This run uses the IHP SG13G2 PDK with a modified .lib file. The gates' delay, capacitance and power values were changed, so the results differ from those of the original IHP SG13G2. The other PDK files (.lef, .gds, wire RC) are unchanged.

==> src/rtl/mem_stage_hs_pkg.sv <==
// Shared types and decode helpers for the rv32i MEM stage.
package mem_stage_hs_pkg;

  typedef logic [1:0] mem_stage_state_t;

  localparam mem_stage_state_t ST_IDLE = 2'd0;
  localparam mem_stage_state_t ST_WAIT = 2'd1;
  localparam mem_stage_state_t ST_HOLD = 2'd2;

  localparam logic [2:0] F3_B  = 3'b000;
  localparam logic [2:0] F3_H  = 3'b001;
  localparam logic [2:0] F3_W  = 3'b010;
  localparam logic [2:0] F3_BU = 3'b100;
  localparam logic [2:0] F3_HU = 3'b101;

  localparam logic [1:0] SZ_B = 2'd0;
  localparam logic [1:0] SZ_H = 2'd1;
  localparam logic [1:0] SZ_W = 2'd2;

  // Unknown encodings fall back to a full word access.
  function automatic logic [1:0] access_size(input logic [2:0] f3, input logic is_load);
    if (f3 == F3_B || (is_load && f3 == F3_BU)) return SZ_B;
    if (f3 == F3_H || (is_load && f3 == F3_HU)) return SZ_H;
    return SZ_W;
  endfunction

endpackage

==> src/rtl/mem_stage_hs_align.sv <==
// Combinational store lane steering, load extraction/extension and alignment check.
module mem_align
  import mem_stage_hs_pkg::*;
(
  input  logic [2:0]  funct3,
  input  logic [1:0]  addr_lo,
  input  logic        is_load,
  input  logic        is_store,
  input  logic [31:0] wdata,
  input  logic [31:0] rdata,
  output logic [3:0]  mbe,
  output logic [31:0] lane_wdata,
  output logic [31:0] load_data,
  output logic        misaligned
);

  logic [1:0]  size;
  logic        sext;
  logic [31:0] rshift;
  logic [7:0]  rbyte;
  logic [15:0] rhalf;

  always_comb begin
    size   = access_size(funct3, is_load);
    sext   = (funct3 == F3_B) || (funct3 == F3_H);
    rshift = rdata >> {addr_lo, 3'b000};
    rbyte  = rshift[7:0];
    rhalf  = addr_lo[1] ? rdata[31:16] : rdata[15:0];

    misaligned = (is_load || is_store) &&
                 (((size == SZ_H) && addr_lo[0]) || ((size == SZ_W) && (addr_lo != 2'b00)));

    case (size)
      SZ_B: begin
        mbe        = 4'b0001 << addr_lo;
        lane_wdata = {4{wdata[7:0]}};
        load_data  = {{24{sext & rbyte[7]}}, rbyte};
      end
      SZ_H: begin
        mbe        = 4'b0011 << {addr_lo[1], 1'b0};
        lane_wdata = {2{wdata[15:0]}};
        load_data  = {{16{sext & rhalf[15]}}, rhalf};
      end
      default: begin
        mbe        = 4'b1111;
        lane_wdata = wdata;
        load_data  = rdata;
      end
    endcase
  end

endmodule

==> src/rtl/mem_stage_hs.sv <==
// rv32i MEM stage: data memory handshake FSM, MEM/WB register and stall accounting.
module mem_stage_hs
  import mem_stage_hs_pkg::*;
#(
  parameter int PAYLOAD_W = 128,
  parameter int TIMEOUT   = 0,
  parameter int PERF_W    = 32
) (
  input  logic                 clk,
  input  logic                 rst,
  input  logic                 valid_in,
  input  logic [PAYLOAD_W-1:0] payload_in,
  input  logic                 mem_read_in,
  input  logic                 mem_write_in,
  input  logic [2:0]           funct3_in,
  input  logic [31:0]          addr_in,
  input  logic [31:0]          wdata_in,
  input  logic                 stall_in,
  output logic                 stall_out,
  output logic [31:0]          data_addr,
  output logic [31:0]          data_wdata,
  output logic [3:0]           data_mbe,
  output logic                 data_read,
  output logic                 data_write,
  input  logic [31:0]          data_rdata,
  input  logic                 data_resp,
  output logic                 valid_out,
  output logic [PAYLOAD_W-1:0] payload_out,
  output logic [31:0]          rdata_out,
  output logic                 misaligned_out,
  output logic                 mem_err_out,
  output logic [PERF_W-1:0]    stall_cycles
);

  localparam bit          TO_EN   = (TIMEOUT != 0);
  localparam logic [31:0] TO_LAST = TO_EN ? 32'(TIMEOUT - 1) : 32'd0;

  mem_stage_state_t state, state_n;
  logic [31:0]      wait_cnt;

  // Request context captured at issue so WAIT/HOLD never depend on EX/MEM.
  logic [PAYLOAD_W-1:0] req_payload;
  logic [2:0]           req_f3;
  logic [31:0]          req_addr, req_wdata;
  logic                 req_rd, req_wr;

  logic [PAYLOAD_W-1:0] hold_payload;
  logic [31:0]          hold_rdata;
  logic                 hold_err;

  logic                 use_req;
  logic [2:0]           cur_f3;
  logic [31:0]          cur_addr, cur_wdata;
  logic                 cur_rd, cur_wr;

  logic [3:0]           al_mbe;
  logic [31:0]          al_wdata, al_rdata;
  logic                 al_mis;

  logic                 is_mem, issue, timeout_hit, done_mem, hold_capture;
  logic [31:0]          res_rdata;
  logic [PAYLOAD_W-1:0] res_payload;

  logic                 wb_valid, wb_mis, wb_err;
  logic [PAYLOAD_W-1:0] wb_payload;
  logic [31:0]          wb_rdata;

  assign use_req   = (state != ST_IDLE);
  assign cur_f3    = use_req ? req_f3    : funct3_in;
  assign cur_addr  = use_req ? req_addr  : addr_in;
  assign cur_wdata = use_req ? req_wdata : wdata_in;
  assign cur_rd    = use_req ? req_rd    : mem_read_in;
  assign cur_wr    = use_req ? req_wr    : mem_write_in;

  mem_align u_align (
    .funct3     (cur_f3),
    .addr_lo    (cur_addr[1:0]),
    .is_load    (cur_rd),
    .is_store   (cur_wr),
    .wdata      (cur_wdata),
    .rdata      (data_rdata),
    .mbe        (al_mbe),
    .lane_wdata (al_wdata),
    .load_data  (al_rdata),
    .misaligned (al_mis)
  );

  assign data_addr  = {cur_addr[31:2], 2'b00};
  assign data_wdata = al_wdata;
  assign data_mbe   = al_mbe;

  always_comb begin
    is_mem      = valid_in && (mem_read_in || mem_write_in);
    issue       = (state == ST_IDLE) && is_mem && !al_mis;
    timeout_hit = TO_EN && (state == ST_WAIT) && !data_resp && (wait_cnt == TO_LAST);
    done_mem    = (issue && data_resp) || ((state == ST_WAIT) && (data_resp || timeout_hit));
    res_rdata   = (cur_rd && !timeout_hit) ? al_rdata : 32'd0;
    res_payload = use_req ? req_payload : payload_in;
    data_read   = !rst && cur_rd && (issue || ((state == ST_WAIT) && !timeout_hit));
    data_write  = !rst && cur_wr && (issue || ((state == ST_WAIT) && !timeout_hit));
  end

  always_comb begin
    state_n      = state;
    stall_out    = stall_in;
    hold_capture = 1'b0;
    case (state)
      ST_IDLE: begin
        if (issue && !data_resp) begin
          state_n   = ST_WAIT;
          stall_out = 1'b1;
        end else if (issue && stall_in) begin
          state_n      = ST_HOLD;
          hold_capture = 1'b1;
        end
      end
      ST_WAIT: begin
        stall_out = 1'b1;
        if (done_mem) begin
          hold_capture = stall_in;
          state_n      = stall_in ? ST_HOLD : ST_IDLE;
          stall_out    = stall_in;
        end
      end
      ST_HOLD: begin
        if (!stall_in) state_n = ST_IDLE;
      end
      default: state_n = ST_IDLE;
    endcase
  end

  // Next MEM/WB contents; only applied when downstream accepts.
  always_comb begin
    wb_valid   = 1'b0;
    wb_payload = payload_out;
    wb_rdata   = 32'd0;
    wb_mis     = 1'b0;
    wb_err     = 1'b0;
    case (state)
      ST_IDLE: begin
        if (!(issue && !data_resp)) begin
          wb_valid = valid_in;
          if (valid_in) wb_payload = payload_in;
          wb_rdata = done_mem ? res_rdata : 32'd0;
          wb_mis   = valid_in && al_mis;
        end
      end
      ST_WAIT: begin
        if (done_mem) begin
          wb_valid   = 1'b1;
          wb_payload = req_payload;
          wb_rdata   = res_rdata;
          wb_err     = timeout_hit;
        end
      end
      ST_HOLD: begin
        wb_valid   = 1'b1;
        wb_payload = hold_payload;
        wb_rdata   = hold_rdata;
        wb_err     = hold_err;
      end
      default: ;
    endcase
  end

  always_ff @(posedge clk) begin
    if (rst) begin
      state          <= ST_IDLE;
      wait_cnt       <= '0;
      req_payload    <= '0;
      req_f3         <= '0;
      req_addr       <= '0;
      req_wdata      <= '0;
      req_rd         <= 1'b0;
      req_wr         <= 1'b0;
      hold_payload   <= '0;
      hold_rdata     <= '0;
      hold_err       <= 1'b0;
      valid_out      <= 1'b0;
      payload_out    <= '0;
      rdata_out      <= '0;
      misaligned_out <= 1'b0;
      mem_err_out    <= 1'b0;
      stall_cycles   <= '0;
    end else begin
      state    <= state_n;
      wait_cnt <= (state == ST_WAIT) ? wait_cnt + 32'd1 : 32'd0;
      if (issue) begin
        req_payload <= payload_in;
        req_f3      <= funct3_in;
        req_addr    <= addr_in;
        req_wdata   <= wdata_in;
        req_rd      <= mem_read_in;
        req_wr      <= mem_write_in;
      end
      if (hold_capture) begin
        hold_payload <= res_payload;
        hold_rdata   <= res_rdata;
        hold_err     <= timeout_hit;
      end
      if (!stall_in) begin
        valid_out      <= wb_valid;
        payload_out    <= wb_payload;
        rdata_out      <= wb_rdata;
        misaligned_out <= wb_mis;
        mem_err_out    <= wb_err;
      end
      if (stall_out && (stall_cycles != '1)) stall_cycles <= stall_cycles + PERF_W'(1);
    end
  end

endmodule

==> config.mk <==
export PLATFORM = ihp-sg13g2
export DESIGN_NAME = mem_stage_hs
export DESIGN_NICKNAME = d
export VERILOG_FILES = /design/src/rtl/mem_stage_hs_pkg.sv /design/src/rtl/mem_stage_hs_align.sv /design/src/rtl/mem_stage_hs.sv
export SDC_FILE = /design/constraint.sdc
export NUM_CORES = 1
export LEC_CHECK = 0
export ABC_AREA = 1
export BUFFER_PORTS_ARGS = -buffer_cell sg13g2_buf_2
export CAP_MARGIN = 5
export CELL_PAD_IN_SITES_DETAIL_PLACEMENT = 1
export CELL_PAD_IN_SITES_GLOBAL_PLACEMENT = 1
export CORE_ASPECT_RATIO = 1.25
export CORE_UTILIZATION = 48
export DETAILED_ROUTE_END_ITERATION = 12
export GPL_TIMING_DRIVEN = 1
export LIB_FILES = /design/modified/sg13g2_stdcell_typ_1p20V_25C.lib
export PLACE_DENSITY = 0.93
export SLEW_MARGIN = 15
export SYNTH_ARGS = -nofsm -noshare
export SYNTH_HDL_FRONTEND = slang
export SYNTH_SLANG_ARGS = --single-unit
==> constraint.sdc <==
create_clock -name clk -period 3.6 [get_ports clk]
set_input_delay 0.36 -clock clk [delete_from_list [all_inputs] [get_ports clk]]
set_output_delay 0.36 -clock clk [all_outputs]
set_load 0.05 [all_outputs]
==> ihp-sg13g2_excerpts/config.mk <==
# From ihp-sg13g2/config.mk (excerpt)
# The design's config.mk overrides what is set with ?=.
export DONT_USE_CELLS += \
sg13g2_lgcp_1 \
sg13g2_sighold \
sg13g2_slgcp_1 \
sg13g2_dfrbp_2
export IO_PLACER_V ?= Metal2
export IO_PLACER_H ?= Metal3
export CORE_MARGIN ?= 17.5
export PLACE_DENSITY ?= 0.65
export MIN_ROUTING_LAYER    ?= Metal2
export MAX_ROUTING_LAYER    ?= Metal5
==> ihp-sg13g2_excerpts/tech.lef <==
# From ihp-sg13g2/lef/sg13g2_tech.lef (excerpt)
LAYER Metal2
  TYPE ROUTING ;
  DIRECTION VERTICAL ;
  PITCH 0.48 ;
  WIDTH 0.20 ;
END Metal2
LAYER Metal3
  TYPE ROUTING ;
  DIRECTION HORIZONTAL ;
  PITCH 0.42 ;
  WIDTH 0.20 ;
END Metal3
LAYER Metal4
  TYPE ROUTING ;
  DIRECTION VERTICAL ;
  PITCH 0.48 ;
  WIDTH 0.20 ;
END Metal4
LAYER Metal5
  TYPE ROUTING ;
  DIRECTION HORIZONTAL ;
  PITCH 0.42 ;
  WIDTH 0.20 ;
END Metal5
# From ihp-sg13g2/lef/sg13g2_stdcell.lef (excerpt)
SITE CoreSite
  CLASS CORE ;
  SIZE 0.48 BY 3.78 ;
END CoreSite
==> ihp-sg13g2_excerpts/setRC.tcl <==
# From ihp-sg13g2/setRC.tcl (excerpt)
# Resistance in kohm and capacitance in pF, per um of wire. Final timing uses extracted values instead.
set_layer_rc -layer Metal2 -resistance 2.53519E-03 -capacitance 1.69121E-04
set_layer_rc -layer Metal3 -resistance 1.54329E-03 -capacitance 1.82832E-04
set_layer_rc -layer Metal4 -resistance 6.31424E-04 -capacitance 1.66454E-04
set_layer_rc -layer Metal5 -resistance 6.84051E-04 -capacitance 8.57431E-05
set_wire_rc -signal -resistance 2.07259E-03 -capacitance 1.73072E-04
set_wire_rc -clock -resistance 2.48603E-03 -capacitance 1.44812E-04
==> ihp-sg13g2_excerpts/modified/cells.lib <==
/* Modified .lib (not the original IHP SG13G2 values) */
/* Excerpt of the modified library that the flow read. It holds, for a selection of cell families,
   the type with the most total area after synthesis (run 1). Some cells of the worst setup path
   after layout (run 1) are included. Delay tables are given for some arcs of that path, cut to the
   rows and columns near its slews and loads. Where several tables fit an arc's edges, the slowest
   sets its delay; tables that set no delay on this path are left out. Further tables are examples,
   with their first few index points only. Other cells, attributes and tables are omitted. */
/* /design/modified/sg13g2_stdcell_typ_1p20V_25C.lib (modified) */
library (sg13g2_stdcell_typ_1p20V_25C) {
  delay_model : table_lookup;
  capacitive_load_unit (1,pf);
  leakage_power_unit : "1pW";
  time_unit : "1ns";
  voltage_unit : "1V";
  nom_voltage : 1.2;
  power_lut_template (POWER_7x7ds1) {
    variable_1 : input_transition_time;
    variable_2 : total_output_net_capacitance;
  }
  lu_table_template (TIMING_DELAY_7x7ds1) {
    variable_1 : input_net_transition;
    variable_2 : total_output_net_capacitance;
  }
  power_lut_template (passive_POWER_7x1ds1) {
    variable_1 : input_transition_time;
  }
  cell (sg13g2_a21oi_1) {
    area : 9.072;
    cell_leakage_power : 90.4368;
    pin (Y) {
      direction : "output";
      function : "!((A1*A2)+B1)";
      internal_power () {
        related_pin : "B1";
        rise_power (POWER_7x7ds1) {
          index_1 ("0.0186, 0.0966, 0.174");
          index_2 ("0.001, 0.0234, 0.039");
          values ( \
            "0.00158744, 0.00190417, 0.00187495", \
            "0.00154536, 0.00172801, 0.00176201", \
            "0.00165437, 0.00167382, 0.00171594" \
          );
        }
      }
    }
    pin (A1) {
      direction : "input";
      capacitance : 0.00262211;
      rise_capacitance : 0.00259775;
      fall_capacitance : 0.00264647;
    }
    pin (A2) {
      direction : "input";
      capacitance : 0.00265306;
      rise_capacitance : 0.00269336;
      fall_capacitance : 0.00261275;
    }
    pin (B1) {
      direction : "input";
      capacitance : 0.00250411;
      rise_capacitance : 0.00256546;
      fall_capacitance : 0.00244278;
    }
  }
  cell (sg13g2_a22oi_1) {
    area : 10.8486;
    pin (Y) {
      direction : "output";
      function : "!((A1*A2)+(B1*B2))";
      timing () {
        related_pin : "B1";
        timing_sense : negative_unate;
        timing_type : combinational;
        when : "(A1 * !A2)";
        cell_rise (TIMING_DELAY_7x7ds1) {
          index_1 ("0.0186, 0.0966");
          index_2 ("0.001, 0.0234, 0.039");
          values ( \
            "0.0866585, 0.287713, 0.424819", \
            "0.133142, 0.342345, 0.479875" \
          );
        }
      }
    }
    pin (A1) {
      direction : "input";
      capacitance : 0.00270014;
      rise_capacitance : 0.0026801;
      fall_capacitance : 0.00272019;
    }
    pin (A2) {
      direction : "input";
      capacitance : 0.00269325;
      rise_capacitance : 0.00273794;
      fall_capacitance : 0.00264857;
    }
    pin (B1) {
      direction : "input";
      capacitance : 0.00264295;
      rise_capacitance : 0.00276229;
      fall_capacitance : 0.00252361;
    }
    pin (B2) {
      direction : "input";
      capacitance : 0.00262339;
      rise_capacitance : 0.00267855;
      fall_capacitance : 0.00256824;
    }
  }
  cell (sg13g2_and3_1) {
    area : 12.7008;
    cell_leakage_power : 127.596;
    pin (X) {
      direction : "output";
      function : "(A*B*C)";
      timing () {
        related_pin : "A";
        timing_sense : positive_unate;
        timing_type : combinational;
        cell_rise (TIMING_DELAY_7x7ds1) {
          index_1 ("0.0186, 0.0966, 0.174");
          index_2 ("0.001, 0.0234, 0.039");
          values ( \
            "0.125861, 0.231711, 0.293259", \
            "0.17038, 0.276945, 0.338897", \
            "0.202789, 0.311503, 0.373485" \
          );
        }
      }
    }
    pin (A) {
      direction : "input";
      capacitance : 0.00213;
      rise_capacitance : 0.00212402;
      fall_capacitance : 0.00213598;
    }
    pin (B) {
      direction : "input";
      capacitance : 0.0021121;
      rise_capacitance : 0.00214749;
      fall_capacitance : 0.00207672;
    }
    pin (C) {
      direction : "input";
      capacitance : 0.00211888;
      rise_capacitance : 0.00216435;
      fall_capacitance : 0.00207341;
    }
  }
  cell (sg13g2_buf_1) {
    area : 7.2576;
    cell_leakage_power : 113.627;
    pin (X) {
      direction : "output";
      function : "A";
      timing () {
        related_pin : "A";
        timing_sense : positive_unate;
        timing_type : combinational;
        cell_rise (TIMING_DELAY_7x7ds1) {
          index_1 ("0.0966, 0.174, 0.3294, 0.6408");
          index_2 ("0.0234, 0.039, 0.0648");
          values ( \
            "0.140274, 0.181302, 0.248809", \
            "0.160532, 0.201482, 0.269102", \
            "0.190542, 0.231415, 0.298729", \
            "0.234068, 0.27459, 0.341819" \
          );
        }
      }
    }
    pin (A) {
      direction : "input";
      capacitance : 0.00187861;
      rise_capacitance : 0.00190297;
      fall_capacitance : 0.00185426;
    }
  }
  cell (sg13g2_dfrbpq_1) {
    area : 48.9888;
    cell_leakage_power : 576.883;
    pin (Q) {
      direction : "output";
      function : "IQ";
      timing () {
        related_pin : "CLK";
        timing_sense : non_unate;
        timing_type : rising_edge;
        cell_fall (TIMING_DELAY_7x7ds1) {
          index_1 ("0.0186, 0.0966");
          index_2 ("0.001, 0.0234");
          values ( \
            "0.151199, 0.204936", \
            "0.188056, 0.241916" \
          );
        }
      }
    }
    pin (CLK) {
      direction : "input";
      capacitance : 0.0034344;
      rise_capacitance : 0.00368199;
      fall_capacitance : 0.00314555;
      internal_power () {
        rise_power (passive_POWER_7x1ds1) {
          index_1 ("0.0186, 0.0966");
          values ( \
            "0.012041, 0.0116199" \
          );
        }
      }
    }
    pin (D) {
      direction : "input";
      capacitance : 0.00176033;
      rise_capacitance : 0.00174782;
      fall_capacitance : 0.00177285;
    }
    pin (RESET_B) {
      direction : "input";
      capacitance : 0.00630746;
      rise_capacitance : 0.00631977;
      fall_capacitance : 0.00629719;
    }
    ff (IQ,IQN) {
      clear : "RESET_B'";
      clocked_on : "CLK";
      next_state : "D";
    }
  }
  cell (sg13g2_inv_1) {
    area : 5.4432;
    cell_leakage_power : 76.8639;
    pin (Y) {
      direction : "output";
      function : "!(A)";
    }
    pin (A) {
      direction : "input";
      capacitance : 0.00286745;
      rise_capacitance : 0.0029192;
      fall_capacitance : 0.00281571;
    }
  }
  cell (sg13g2_inv_2) {
    area : 7.2576;
    pin (Y) {
      direction : "output";
      function : "!(A)";
      timing () {
        related_pin : "A";
        timing_sense : negative_unate;
        timing_type : combinational;
        cell_fall (TIMING_DELAY_7x7ds1) {
          index_1 ("0.0966, 0.174, 0.3294");
          index_2 ("0.001, 0.0468");
          values ( \
            "0.0595395, 0.204013", \
            "0.0747542, 0.263071", \
            "0.0938431, 0.351264" \
          );
        }
      }
    }
    pin (A) {
      direction : "input";
      capacitance : 0.00567488;
      rise_capacitance : 0.0057764;
      fall_capacitance : 0.00557335;
    }
  }
  cell (sg13g2_mux2_1) {
    area : 18.144;
    cell_leakage_power : 258.656;
    pin (X) {
      direction : "output";
      function : "(!S*A0)+(S*A1)";
      timing () {
        related_pin : "A0";
        timing_sense : positive_unate;
        timing_type : combinational;
        cell_rise (TIMING_DELAY_7x7ds1) {
          index_1 ("0.0186, 0.0966, 0.174");
          index_2 ("0.001, 0.0234, 0.039");
          values ( \
            "0.0785401, 0.148746, 0.192875", \
            "0.113845, 0.184382, 0.228606", \
            "0.13787, 0.209294, 0.253661" \
          );
        }
      }
    }
    pin (A0) {
      direction : "input";
      capacitance : 0.00241908;
      rise_capacitance : 0.00245602;
      fall_capacitance : 0.00238213;
    }
    pin (A1) {
      direction : "input";
      capacitance : 0.00250961;
      rise_capacitance : 0.0025464;
      fall_capacitance : 0.00247282;
    }
    pin (S) {
      direction : "input";
      capacitance : 0.00439377;
      rise_capacitance : 0.00443403;
      fall_capacitance : 0.00435351;
    }
  }
  cell (sg13g2_nand2_1) {
    area : 7.2576;
    cell_leakage_power : 67.4338;
    pin (Y) {
      direction : "output";
      function : "!(A*B)";
    }
    pin (A) {
      direction : "input";
      capacitance : 0.00288593;
      rise_capacitance : 0.00292764;
      fall_capacitance : 0.00284422;
    }
    pin (B) {
      direction : "input";
      capacitance : 0.00297812;
      rise_capacitance : 0.00309603;
      fall_capacitance : 0.0028602;
    }
  }
  cell (sg13g2_nand2_2) {
    area : 10.8864;
    pin (Y) {
      direction : "output";
      function : "!(A*B)";
      timing () {
        related_pin : "A";
        timing_sense : negative_unate;
        timing_type : combinational;
        cell_fall (TIMING_DELAY_7x7ds1) {
          index_1 ("0.174, 0.3294");
          index_2 ("0.001, 0.0468, 0.078");
          values ( \
            "0.061064, 0.207901, 0.280051", \
            "0.0770989, 0.265041, 0.349384" \
          );
        }
      }
    }
    pin (A) {
      direction : "input";
      capacitance : 0.00559162;
      rise_capacitance : 0.00568422;
      fall_capacitance : 0.00549903;
    }
    pin (B) {
      direction : "input";
      capacitance : 0.00571313;
      rise_capacitance : 0.00595231;
      fall_capacitance : 0.00547395;
    }
  }
  cell (sg13g2_nor2_1) {
    area : 7.2576;
    cell_leakage_power : 126.044;
    pin (Y) {
      direction : "output";
      function : "!(A+B)";
      timing () {
        related_pin : "B";
        timing_sense : negative_unate;
        timing_type : combinational;
        cell_rise (TIMING_DELAY_7x7ds1) {
          index_1 ("0.0186, 0.0966");
          index_2 ("0.001, 0.0234, 0.039");
          values ( \
            "0.0393425, 0.186351, 0.286354", \
            "0.0647333, 0.225539, 0.325653" \
          );
        }
      }
    }
    pin (A) {
      direction : "input";
      capacitance : 0.00249336;
      rise_capacitance : 0.00246999;
      fall_capacitance : 0.00251673;
    }
    pin (B) {
      direction : "input";
      capacitance : 0.00239363;
      rise_capacitance : 0.00245407;
      fall_capacitance : 0.00233318;
    }
  }
  cell (sg13g2_o21ai_1) {
    area : 9.072;
    cell_leakage_power : 98.7792;
    pin (Y) {
      direction : "output";
      function : "!((A1+A2)*B1)";
      timing () {
        related_pin : "B1";
        timing_sense : negative_unate;
        timing_type : combinational;
        when : "(!A1 * A2)";
        cell_fall (TIMING_DELAY_7x7ds1) {
          index_1 ("0.0186, 0.0966");
          index_2 ("0.001, 0.0234");
          values ( \
            "0.0287005, 0.117896", \
            "0.0482396, 0.155011" \
          );
        }
      }
      internal_power () {
        related_pin : "B1";
        rise_power (POWER_7x7ds1) {
          index_1 ("0.0186, 0.0966, 0.174");
          index_2 ("0.001, 0.0234");
          values ( \
            "0.00214041, 0.00278949", \
            "0.00194658, 0.00249118", \
            "0.00213398, 0.00230836" \
          );
        }
      }
    }
    pin (A1) {
      direction : "input";
      capacitance : 0.00377614;
      rise_capacitance : 0.00387988;
      fall_capacitance : 0.00367239;
    }
    pin (A2) {
      direction : "input";
      capacitance : 0.00374147;
      rise_capacitance : 0.00395084;
      fall_capacitance : 0.0035321;
    }
    pin (B1) {
      direction : "input";
      capacitance : 0.00359479;
      rise_capacitance : 0.00369557;
      fall_capacitance : 0.003494;
    }
  }
  cell (sg13g2_tiehi) {
    area : 7.2576;
    cell_leakage_power : 70.8406;
    pin (L_HI) {
      direction : "output";
      function : "1";
    }
  }
  cell (sg13g2_xnor2_1) {
    area : 14.5152;
    cell_leakage_power : 253.197;
    pin (Y) {
      direction : "output";
      function : "!(A^B)";
      timing () {
        related_pin : "A";
        timing_sense : non_unate;
        timing_type : combinational;
        cell_rise (TIMING_DELAY_7x7ds1) {
          index_1 ("0.0186, 0.0966, 0.174");
          index_2 ("0.001, 0.0234");
          values ( \
            "0.0826821, 0.283351", \
            "0.124545, 0.332246", \
            "0.150552, 0.374478" \
          );
        }
      }
    }
    pin (A) {
      direction : "input";
      capacitance : 0.00556557;
      rise_capacitance : 0.00559843;
      fall_capacitance : 0.00553271;
    }
    pin (B) {
      direction : "input";
      capacitance : 0.00503743;
      rise_capacitance : 0.00505851;
      fall_capacitance : 0.00501634;
    }
  }
}
The following results are with the modified .lib, not the original.
Word level (Yosys, flattened, before mapping)
Cells that the tools add are included.
W data, S select, Z words.
- flip-flop bits (word level): 553
- input port bits: 234
- output and inout bits: 266
- word-level logic and storage cells: 114
- add/subtract/negate cells: 1
- eq/ne operators: 13
- shifts and indexed selects: 3
- muxes and demuxes: 43
- bitwise gates (word level): 3
- reduce and logical (&&, ||, !) cells: 37
- operators by type and width (kind ; count):
    $mux W128 ; 4
    $pmux W128 S3 ; 1
    $mux W32 ; 5
    $pmux W32 S2 ; 2
    $pmux W32 S3 ; 1
    $add A32 B1 Y32 const B ; 1
    $ne A32 B32 Y1 const B ; 1
    $shr A32 B5 Y8 ; 1
    $logic_and A1 B1 Y1 ; 18
    $mux W2 ; 9
    $mux W16 ; 1
    $mux W1 ; 14
    $logic_or A1 B1 Y1 ; 8
    $ne A2 B2 Y1 const B ; 4
    $pmux W4 S2 ; 1
    $eq A3 B3 Y1 const B ; 2
    $pmux W2 S3 ; 1
    $reduce_and A5 Y1 ; 1
    $eq A2 B1 Y1 const B ; 2
    $eq A2 B2 Y1 const B ; 2
    $logic_not A2 Y1 ; 2
    $pmux W1 S2 ; 2
    $reduce_bool A2 Y1 ; 2
    $shl A1 B2 Y4 const A ; 1
    11 further kinds ; 14

Depth between registers and ports, before layout
Gate-level depths: netlist (run 1).
- depth in word-level cells: 20
- gate-level depth with buffers: 23
- mapped depth without buffers: 16

By module
From an unflattened synthesis (run 1), not the netlist that was laid out.
- cells, all modules: 3411
- area, all modules: 51656.3 um^2
- by module, submodules not included (module ; times used ; cells each ; area each (um^2) ; sequential area each (um^2)):
    mem_stage_hs ; 1 ; 3187 ; 49802.0 ; 27090.8
    mem_align ; 1 ; 224 ; 1854.3 ; 0.0

Worst setup path before layout (run 1)
Ideal clock, no wire load.
- path type: input to output
- start: input port mem_read_in
- end: output port data_wdata[16]
- arrival: 1.689 ns
- required time: 3.240 ns
- path slack: 1.551 ns
- stages: 12
- buffers on the path: 6
- cells stage by stage: inv_1 > nand2_1 > o21ai_1 > buf_2 > nand2_1 > nand2_1 > buf_4 > buf_2 > buf_1 > buf_1 > buf_1 > mux2_1
- word-level cells in the longest chain between the ends: 9
- elaborated cells on any way between the ends: 14
- classes of those cells: 1 x eq/ne; 8 x mux; 5 x reduce/logical
- RTL lines (what ; RTL line ; text):
    start: declaration ; mem_stage_hs.sv:13 ; input logic mem_read_in,
    $mux W1 (*) ; mem_stage_hs.sv:72 ; assign cur_rd = use_req ? req_rd : mem_read_in;
    $logic_and A1 B1 Y1 ; mem_stage_hs_pkg.sv:23 ; if (f3 == F3_H || (is_load && f3 == F3_HU)) return SZ_H;
    $logic_or A1 B1 Y1 ; mem_stage_hs_pkg.sv:23 ;
    $mux W1 (2 in series) ; mem_stage_hs_pkg.sv:23 ;
    $mux W2 ; mem_stage_hs_pkg.sv:24 ; return SZ_W;
    $mux W2 (*) ; mem_stage_hs_pkg.sv:23 ;
    $eq A2 B1 Y1 / $logic_not A2 Y1 (equally long branches) ; mem_stage_hs_align.sv:33 ; case (size)
    $pmux W32 S2 (*) ; mem_stage_hs_align.sv:33 ;
    end: declaration ; mem_stage_hs.sv:21 ; output logic [31:0] data_wdata,
Mark *: on every way between the ends. The rest lies on a longest branch, timed or not. The select of a mux whose other input is x is not followed.

Final worst setup path (run 1)
- start: register state[0]
- end: register req_payload[36]
- word-level cells in the longest chain between the ends: 15
- elaborated cells on any way between the ends: 31
- classes of those cells: 5 x eq/ne; 10 x mux; 16 x reduce/logical
- RTL lines (what ; RTL line ; text):
    start: declaration ; mem_stage_hs.sv:38 ; mem_stage_state_t state, state_n;
    start signal: assignment ; mem_stage_hs.sv:186 ; state <= state_n;
    $reduce_bool A2 Y1 ; mem_stage_hs.sv:68 ; assign use_req = (state != ST_IDLE);
    $mux W3 ; mem_stage_hs.sv:69 ; assign cur_f3 = use_req ? req_f3 : funct3_in;
    $eq A3 B3 Y1 ; mem_stage_hs_pkg.sv:23 ;
    $logic_and A1 B1 Y1 ; mem_stage_hs_pkg.sv:23 ;
    $logic_or A1 B1 Y1 ; mem_stage_hs_pkg.sv:23 ;
    $mux W1 (2 in series) ; mem_stage_hs_pkg.sv:23 ;
    $mux W2 ; mem_stage_hs_pkg.sv:24 ;
    $mux W2 ; mem_stage_hs_pkg.sv:23 ;
    $eq A2 B1 Y1 / $eq A2 B2 Y1 (equally long branches) ; mem_stage_hs_align.sv:31 ; (((size == SZ_H) && addr_lo[0]) || ((size == SZ_W) && (addr_lo != 2'b00)));
    $logic_and A1 B1 Y1 ; mem_stage_hs_align.sv:31 ;
    $logic_or A1 B1 Y1 ; mem_stage_hs_align.sv:31 ;
    $logic_and A1 B1 Y1 ; mem_stage_hs_align.sv:30 ; misaligned = (is_load || is_store) &&
    $logic_not A1 Y1 ; mem_stage_hs.sv:94 ; issue = (state == ST_IDLE) && is_mem && !al_mis;
    $logic_and A1 B1 Y1 (*) ; mem_stage_hs.sv:94 ;
    end signal: assignment ; mem_stage_hs.sv:189 ; req_payload <= payload_in;
    end: declaration ; mem_stage_hs.sv:42 ; logic [PAYLOAD_W-1:0] req_payload;
Marked as above.
A chain may end at the register's enable or synchronous reset.

Use of the excerpt's cells after synthesis (run 1)
- instances and area (library cell ; count ; area (um^2)):
    dfrbpq_1 ; 553 ; 27090.8
    o21ai_1 ; 733 ; 6649.8
    a21oi_1 ; 561 ; 5089.4
    nand2_1 ; 335 ; 2431.3
    inv_1 ; 407 ; 2215.4
    buf_1 ; 226 ; 1640.2
    nor2_1 ; 183 ; 1328.1
    mux2_1 ; 14 ; 254.0
    a22oi_1 ; 12 ; 130.2
    nand2_2 ; 7 ; 76.2
    inv_2 ; 5 ; 36.3
    xnor2_1 ; 2 ; 29.0
    and3_1 ; 2 ; 25.4
    tiehi ; 1 ; 7.3
    other types (21) ; 404 ; 5319.8
    all cells ; 3445 ; 52323.2

Cell delays on the worst setup path of the routed design (run 1)
Loads are pin plus wire capacitance. Wire resistance can move a delay away from a plain table lookup.
- path type: register to register
- clock arrival at the launching flip-flop: 0.2980 ns
- arcs (library cell ; timing arc ; edges ; wire delay to the input (ns) ; slew at the input (ns) ; load capacitance (pF) ; arc delay (ns) ; arrival at the output (ns)):
    dfrbpq_1 ; CLK->Q ; rise->fall ; 0.0000 ; 0.0241 ; 0.0160 ; 0.1897 ; 0.4877
    nor2_1 ; B->Y ; fall->rise ; 0.0001 ; 0.0559 ; 0.0269 ; 0.2274 ; 0.7152
    buf_1 ; A->X ; rise->rise ; 0.0004 ; 0.2584 ; 0.0350 ; 0.2072 ; 0.9228
    inv_2 ; A->Y ; rise->fall ; 0.0003 ; 0.1402 ; 0.0182 ; 0.1317 ; 1.0548
    nand2_1 ; A->Y ; fall->rise ; 0.0001 ; 0.0947 ; 0.0123 ; 0.0870 ; 1.1419
    o21ai_1 ; B1->Y ; rise->fall ; 0.0002 ; 0.0715 ; 0.0121 ; 0.0920 ; 1.2342
    a22oi_1 ; B1->Y ; fall->rise ; 0.0001 ; 0.0873 ; 0.0174 ; 0.2795 ; 1.5138
    nand2_2 ; A->Y ; rise->fall ; 0.0001 ; 0.2736 ; 0.0226 ; 0.1526 ; 1.6665
    nand2_1 ; A->Y ; fall->rise ; 0.0003 ; 0.1199 ; 0.0251 ; 0.1460 ; 1.8129
    buf_1 ; A->X ; rise->rise ; 0.0006 ; 0.1347 ; 0.0329 ; 0.1750 ; 1.9885
    buf_1 ; A->X ; rise->rise ; 0.0002 ; 0.1315 ; 0.0462 ; 0.2079 ; 2.1965
    buf_1 ; A->X ; rise->rise ; 0.0030 ; 0.1819 ; 0.0278 ; 0.1733 ; 2.3728
    buf_1 ; A->X ; rise->rise ; 0.0007 ; 0.1129 ; 0.0332 ; 0.1698 ; 2.5433
    buf_1 ; A->X ; rise->rise ; 0.0008 ; 0.1328 ; 0.0277 ; 0.1609 ; 2.7049
    buf_1 ; A->X ; rise->rise ; 0.0003 ; 0.1121 ; 0.0408 ; 0.1895 ; 2.8947
    buf_1 ; A->X ; rise->rise ; 0.0009 ; 0.1611 ; 0.0454 ; 0.2146 ; 3.1102
    o21ai_1 ; A2->Y ; rise->fall ; 0.0009 ; 0.1789 ; 0.0079 ; 0.1071 ; 3.2182
    a21oi_1 ; B1->Y ; fall->rise ; 0.0001 ; 0.0758 ; 0.0094 ; 0.1770 ; 3.3953
- arrival: 3.3955 ns
- required time: 3.7391 ns
- path slack: 0.3436 ns

The following results are with the modified .lib, not the original.
==> flow_metrics.tcl, run 1 <==
set metrics [dict create \
    cts_hold_buffers 0 \
    avgSynthCellArea_um2 15.2 \
    cts_resized 0 \
    nWellTaps 0 \
    synth_mux_area_frac 0.00485 \
    design_area_um2 65300 \
    fillerInstances 7489 \
    worst_pin_slew_ns 0.443 \
    synth_xor_area_frac 0.000832 \
    row_count 97 \
    required_ns 3.74 \
    violations "fanout limit" \
    wl_per_cell_um 31.7 \
    drt_iter0_drc 2182 \
    synth_area_leader_cell "dfrbpq_1" \
    vias 29020 \
    hold_end "req_rd" \
    cts_tree "done" \
    status "complete, but fails checks" \
    clkLatencyLatePin_ns 0.30 \
    netlist_instances 3445 \
    metal2Wirelength_mm 79.8 \
    drv_slew 0 \
    yosys_warnings 1 \
    reg2regPathDepth 17 \
    grt_pass1_vias 29351 \
    port_buffers 496 \
    fin_crit_ns 3.26 \
    cp-start-kind "flop" \
    fmax_mhz 307 \
    dr_wl_metal4_mm 7.54 \
    synthesis.area_um2 52300 \
    power_density_nw_per_um2 294 \
    synth_cell_types 35 \
    viasPerCell 6.16 \
    dpl_cell_area_um2 60900 \
    critPathArrivalTime_ns 3.40 \
    min_from "rst" \
    final_cell_mix "o21ai_1, a21oi_1, dfrbpq_1, tiehi, buf_2" \
    grt_max_degree 17 \
    end_kind "flop" \
    htree_levels 4 \
    synth-compound-area-share 0.267 \
    ant_nets 0 \
    period_share 0.905 \
    layout-drive-gt1-share 0.142 \
    synth.top_cell.area_share 0.518 \
    die_w_um 330 \
    finalClockSkew_ns 0.00939 \
    synth_flop_cell "dfrbpq_1" \
    drt_first_pass_iters 5 \
    ys_ff_latch 553 \
    gp_congestion 0.550 \
    dr_wl_metal3_mm 62.0 \
    dieHeight_um 404 \
    reg2reg_from "state[0]" \
    grt_usage 0.142 \
    synth-seq-area-share 0.518 \
    core_area_um2 108000 \
    drv_fanout 1 \
    antenna_found_initial 1 \
    start_util 0.484 \
    p_total_mw 19.2 \
    area_growth_pct 24.8 \
    cts_num_sinks 553 \
    finalNonFillerCells 4714 \
    dp_hpwl_mm 110 \
    hold_depth 2 \
    cts-root-buf "buf_16" \
    drc 0 \
    clk_pin_slew_ns 0.02 \
    p_leak_nw 2900 \
    reg2reg_slack_ns 0.34 \
    path_class "reg -> reg" \
    reg2reg_to "req_payload[36]" \
    crit_path_max_fanout 8 \
    layout.nets 4937 \
    place_inst 4614 \
    synthSimpleGateAreaFrac 0.104 \
    synth_comb_area_leader "compound AO/OA/AOI/OAI gates" \
    clock_path_buffers 3 \
    synth_area_leaders "dfrbpq_1, o21ai_1, a21oi_1" \
    hold_violations 0 \
    ir_drop_mv 7.62 \
    setup_viol 0 \
    grt_pass1_wl_mm 224 \
    rsz0062_at_grt "no" \
    cts_buffers 87 \
    wirelength_mm 149 \
    die_area_um2 133000 \
    postCtsSetupBuffers 0 \
    hold_path.class "in -> reg" \
    finalSetupTns_ns 0 \
    boundaryPins 500 \
    gr-total-overflow 0 \
    cap_viol_max_count 0 \
    final_common_cell "o21ai_1" \
    slew_headroom 0.823 \
]
-- synthesized netlist by cell type, types with 21 or more instances --
| library cell | n |
|---|---|
| o21ai_1 | 733 |
| a21oi_1 | 561 |
| dfrbpq_1 | 553 |
| inv_1 | 407 |
| nand2_1 | 335 |
| buf_1 | 226 |
| nor2_1 | 183 |
| a221oi_1 | 128 |
| nor2b_1 | 35 |
| nand3_1 | 34 |
| buf_2 | 32 |
| buf_4 | 32 |
| buf_8 | 28 |
| nor2_2 | 26 |
| nor2b_2 | 21 |
-- layout make-up --
cell class,instances,area (um2),share of cell area
diodes,1,5.44,0.0000834
clock buffers,98,4410,0.0676
clock inverters,1,18.1,0.000278
inverters,417,2310,0.0354
multi-input cells,2152,19700,0.302
flip-flops and latches,553,27100,0.415
tie cells,556,4040,0.0618
repair buffers,936,7710,0.118
-- registers in the layout (all words and copies together), names as in the netlist, 2 cells and up --
register      cells
req_f3            3
hold_payload    128
req_payload     128
req_addr         32
payload_out     128
rdata_out        32
hold_rdata       32
req_wdata        32
state             2
stall_cycles     32
-- per-stage QoR --
step | util | hold slack, ns | worst slack [ns]
after floorplan | - | 0.296 | 1.55
after global placement | 0.563 | 0.309 | 0.741
after detailed placement | 0.563 | 0.315 | 0.533
after CTS | 0.604 | 0.217 | 0.431
after global routing | 0.604 | 0.210 | 0.0649
final | 0.604 | 0.281 | 0.344
-- power breakdown --
group,switching (mW),internal (mW)
logic,1.75,0.701
registers,0.235,9.84
clock network,2.07,4.60
total,4.05,15.1
-- cells by family after synthesis --
| logic type | count (synthesis) |
|---|---|
| muxes | 14 |
| buffers and inverters | 738 |
| xor gates and xnor gates | 3 |
| DFF | 553 |
| and+or+nand+nor | 680 |
| other | 2 |
| AOI/OAI and AO/OA | 1455 |
-- worst max-delay path by stage --
| stage | to | from | slack, ns | cells past startpoint |
|---|---|---|---|---|
| 2_1_floorplan | data_wdata[16] | mem_read_in | 1.55 | 12 |
| 3_3_place_gp | req_payload[39] | mem_read_in | 0.74 | 19 |
| 3_5_place_dp | payload_out[37] | mem_read_in | 0.53 | 20 |
| 4_1_cts | req_payload[42] | state[0] | 0.43 | 17 |
| 5_1_grt | req_payload[42] | state[1] | 0.06 | 19 |
| 6_report | req_payload[36] | state[0] | 0.34 | 17 |
-- routing by layer --
layer,share of wire,track usage,vias up
Metal5,0.00032,0,-
Metal3,0.41,0.207,1091
Metal4,0.050,0.00606,14
Metal1,-,-,14038
Metal2,0.53,0.368,13877
-- worst max-delay path: stages, from the launching register on --
cell	delay, ns
dfrbpq_1	0.19
nor2_1	0.23
buf_1	0.21
inv_2	0.13
nand2_1	0.09
o21ai_1	0.09
a22oi_1	0.28
nand2_2	0.15
nand2_1	0.15
buf_1	0.18
buf_1	0.21
buf_1	0.17
buf_1	0.17
buf_1	0.16
buf_1	0.19
buf_1	0.21
o21ai_1	0.11
a21oi_1	0.18
(Power assumes the default switching activity.)
==> inputs of run 2 (changes only) <==
ABC_AREA = default   (was 1)
CORE_UTILIZATION = 50   (was 48)
PLACE_DENSITY = default   (was 0.93)
PLACE_DENSITY_LB_ADDON = 0.1   (was default)
The following results are with the modified .lib, not the original.
==> run 2 against run 1 <==
Against the previous run:
- the flow still finishes with violations (fanout limit)
- first-iteration DRC count is 41% lower
- critical endpoint is now data_addr[11]
- via count down 3.9%
- total power decreased by 6.2%
- clock-buffer cell count did not move
==> flow_metrics.tcl, run 2 <==
set metrics [dict create \
    vias 27886 \
    boundaryPins 500 \
    clk_pin_slew_ns 0.02 \
    htree_levels 4 \
    reg2regPathDepth 16 \
    setup_viol 0 \
    violations "fanout limit" \
    hold_end "req_addr[10]" \
    clock_path_buffers 3 \
    synth.top_cell.area_share 0.460 \
    multi_input_area_um2 26800 \
    power_density_nw_per_um2 256 \
    finalClockSkew_ns 0.00768 \
    end_kind "output port" \
    die_w_um 342 \
    dp_hpwl_mm 111 \
    cpMaxStageDelayCell "nor2_1" \
    antenna_found_initial 0 \
    viasPerCell 5.66 \
    drv_slew 0 \
    cp-start-kind "flop" \
    postCtsSetupBuffers 0 \
    slew_headroom 0.712 \
    grt_pass1_wl_mm 213 \
    hold_depth 3 \
    area_growth_pct 19.4 \
    nWellTaps 0 \
    synth-seq-area-share 0.460 \
    period_share 0.777 \
    cts_buffers 87 \
    finalSetupTns_ns 0 \
    gp_congestion 0.539 \
    min_from "addr_in[10]" \
    seq_area_um2 27100 \
    rsz0062_at_grt "no" \
    path_class "reg -> out" \
    critPathArrivalTime_ns 2.44 \
    status "complete, but fails checks" \
    fillerInstances 8000 \
    cts_tree "done" \
    grt_pass1_vias 29392 \
    cts_resized 0 \
    die_area_um2 143000 \
    synth_area_leader_cell "dfrbpq_1" \
    gr-total-overflow 0 \
    reg2reg_slack_ns 0.93 \
    cap_viol_max_count 0 \
    clkLatencyLatePin_ns 0.30 \
    cp_slowest_stage_delay_ns 0.30 \
    reg2reg_from "state[0]" \
    synth_area_leaders "dfrbpq_1, mux2_1, nand2_1" \
    worst_pin_slew_ns 0.721 \
    yosys_warnings 1 \
    grtUsagemetal3 0.193 \
    busiest_layer "Metal2" \
    final_common_cell "nand2_1" \
    grt_usage 0.124 \
    wl_per_cell_um 28.3 \
    ir_drop_mv 6.83 \
    reg.largest.list "hold_payload: 128 flops, payload_out: 128 flops, req_payload: 128 flops" \
    wirelength_mm 139 \
    grt_max_degree 17 \
    start_util 0.503 \
    metal2_usage 0.312 \
    antennaDiodeCount 0 \
    ys_ff_latch 553 \
    avgSynthCellArea_um2 15.2 \
    hold_path.class "in -> reg" \
    hold_violations 0 \
    drc 0 \
    cts-root-buf "buf_16" \
    row_count 101 \
    final_cell_mix "nand2_1, dfrbpq_1, tiehi, a21oi_1, buf_2" \
    cts_hold_buffers 0 \
    drt_first_pass_iters 5 \
    reg2reg_to "payload_out[56]" \
    drv_fanout 1 \
    ant_nets 0 \
    yosys-top-cells-count "nand2_1, dfrbpq_1, a21oi_1" \
    fmax_mhz 358 \
    core_area_um2 117000 \
    synth_flop_cell "dfrbpq_1" \
    synthesis.area_um2 58800 \
    layout.nets 5153 \
    fin_crit_ns 2.80 \
    p_total_mw 18.0 \
    port_buffers 496 \
    cp_cell_sequence "buf_1, nor2_1, buf_2, buf_1, buf_1, buf_1, buf_1, buf_1, mux2_1, buf_2" \
    netlist_instances 3870 \
    cts_num_sinks 553 \
    layout-drive-gt1-share 0.124 \
    dieHeight_um 419 \
    required_ns 3.24 \
    drt_iter0_drc 1278 \
    p_leak_nw 3260 \
    crit_path_frequent_cell "buf_1" \
    synth_most_common_cell "nand2_1" \
    synth_cell_types 34 \
    crit_path_max_fanout 8 \
    grt_util_metal4 0.00190 \
]
-- run 2: area by class of cell --
cell class | count | share of cell area
Sequential cell | 553 | 0.386
Timing Repair Buffer | 938 | 0.110
Clock inverter | 1 | 0.000258
Inverter | 29 | 0.00225
Tie cell | 556 | 0.0575
Multi-Input combinational cell | 2754 | 0.382
Clock buffer | 98 | 0.0629
-- run 2: how the worst max path moves through the flow --
stage                             from               to  cells after the start
after floorplan           funct3_in[0]        data_read                     10
after global placement        state[0]    rdata_out[29]                     12
after detailed placement      state[0]  payload_out[55]                     16
after CTS                     state[0]    data_addr[11]                     10
after global routing          state[0]    data_addr[13]                     10
final                         state[1]    data_addr[11]                     10
-- run 2: report_power, final --
part	internal, mW	switching [mW]
Sequential	9.46	0.106
Clock	4.60	2.03
Combinational	0.643	1.16
Total	14.7	3.30
-- run 2: worst max-delay path: cells and delay by family, from the launching register on --
family | cells | cell delay (ns)
and+or+nand+nor | 1 | 0.30
DFF | 1 | 0.20
muxes | 1 | 0.20
buffers and inverters | 8 | 1.45
-- run 2: routing by layer --
layer	routed length, um	share of wire	vias up
Metal5	25	0.00018	-
Metal4	2920	0.021	4
Metal3	60000	0.43	377
Metal2	76500	0.55	12693
Metal1	-	-	14812
-- run 2: cells by family after synthesis --
| group | share of synthesized area |
|---|---|
| other | 0.000247 |
| DFF | 0.460 |
| muxes | 0.111 |
| xor gates and xnor gates | 0.00222 |
| and+or+nand+nor | 0.211 |
| AOI/OAI and AO/OA | 0.132 |
| buffers and inverters | 0.0839 |
-- run 2: through the flow --
step	instance area, um2	hold slack (ns)	utilization	setup WS (ns)	cells
2_1_floorplan	62900	0.259	-	1.26	4424
3_3_place_gp	65800	0.268	0.563	1.07	4830
3_5_place_dp	65800	0.274	0.563	0.970	4830
4_1_cts	70200	0.202	0.601	0.787	4929
5_1_grt	70200	0.196	0.601	0.586	4929
6_report	70200	0.262	0.601	0.805	4929
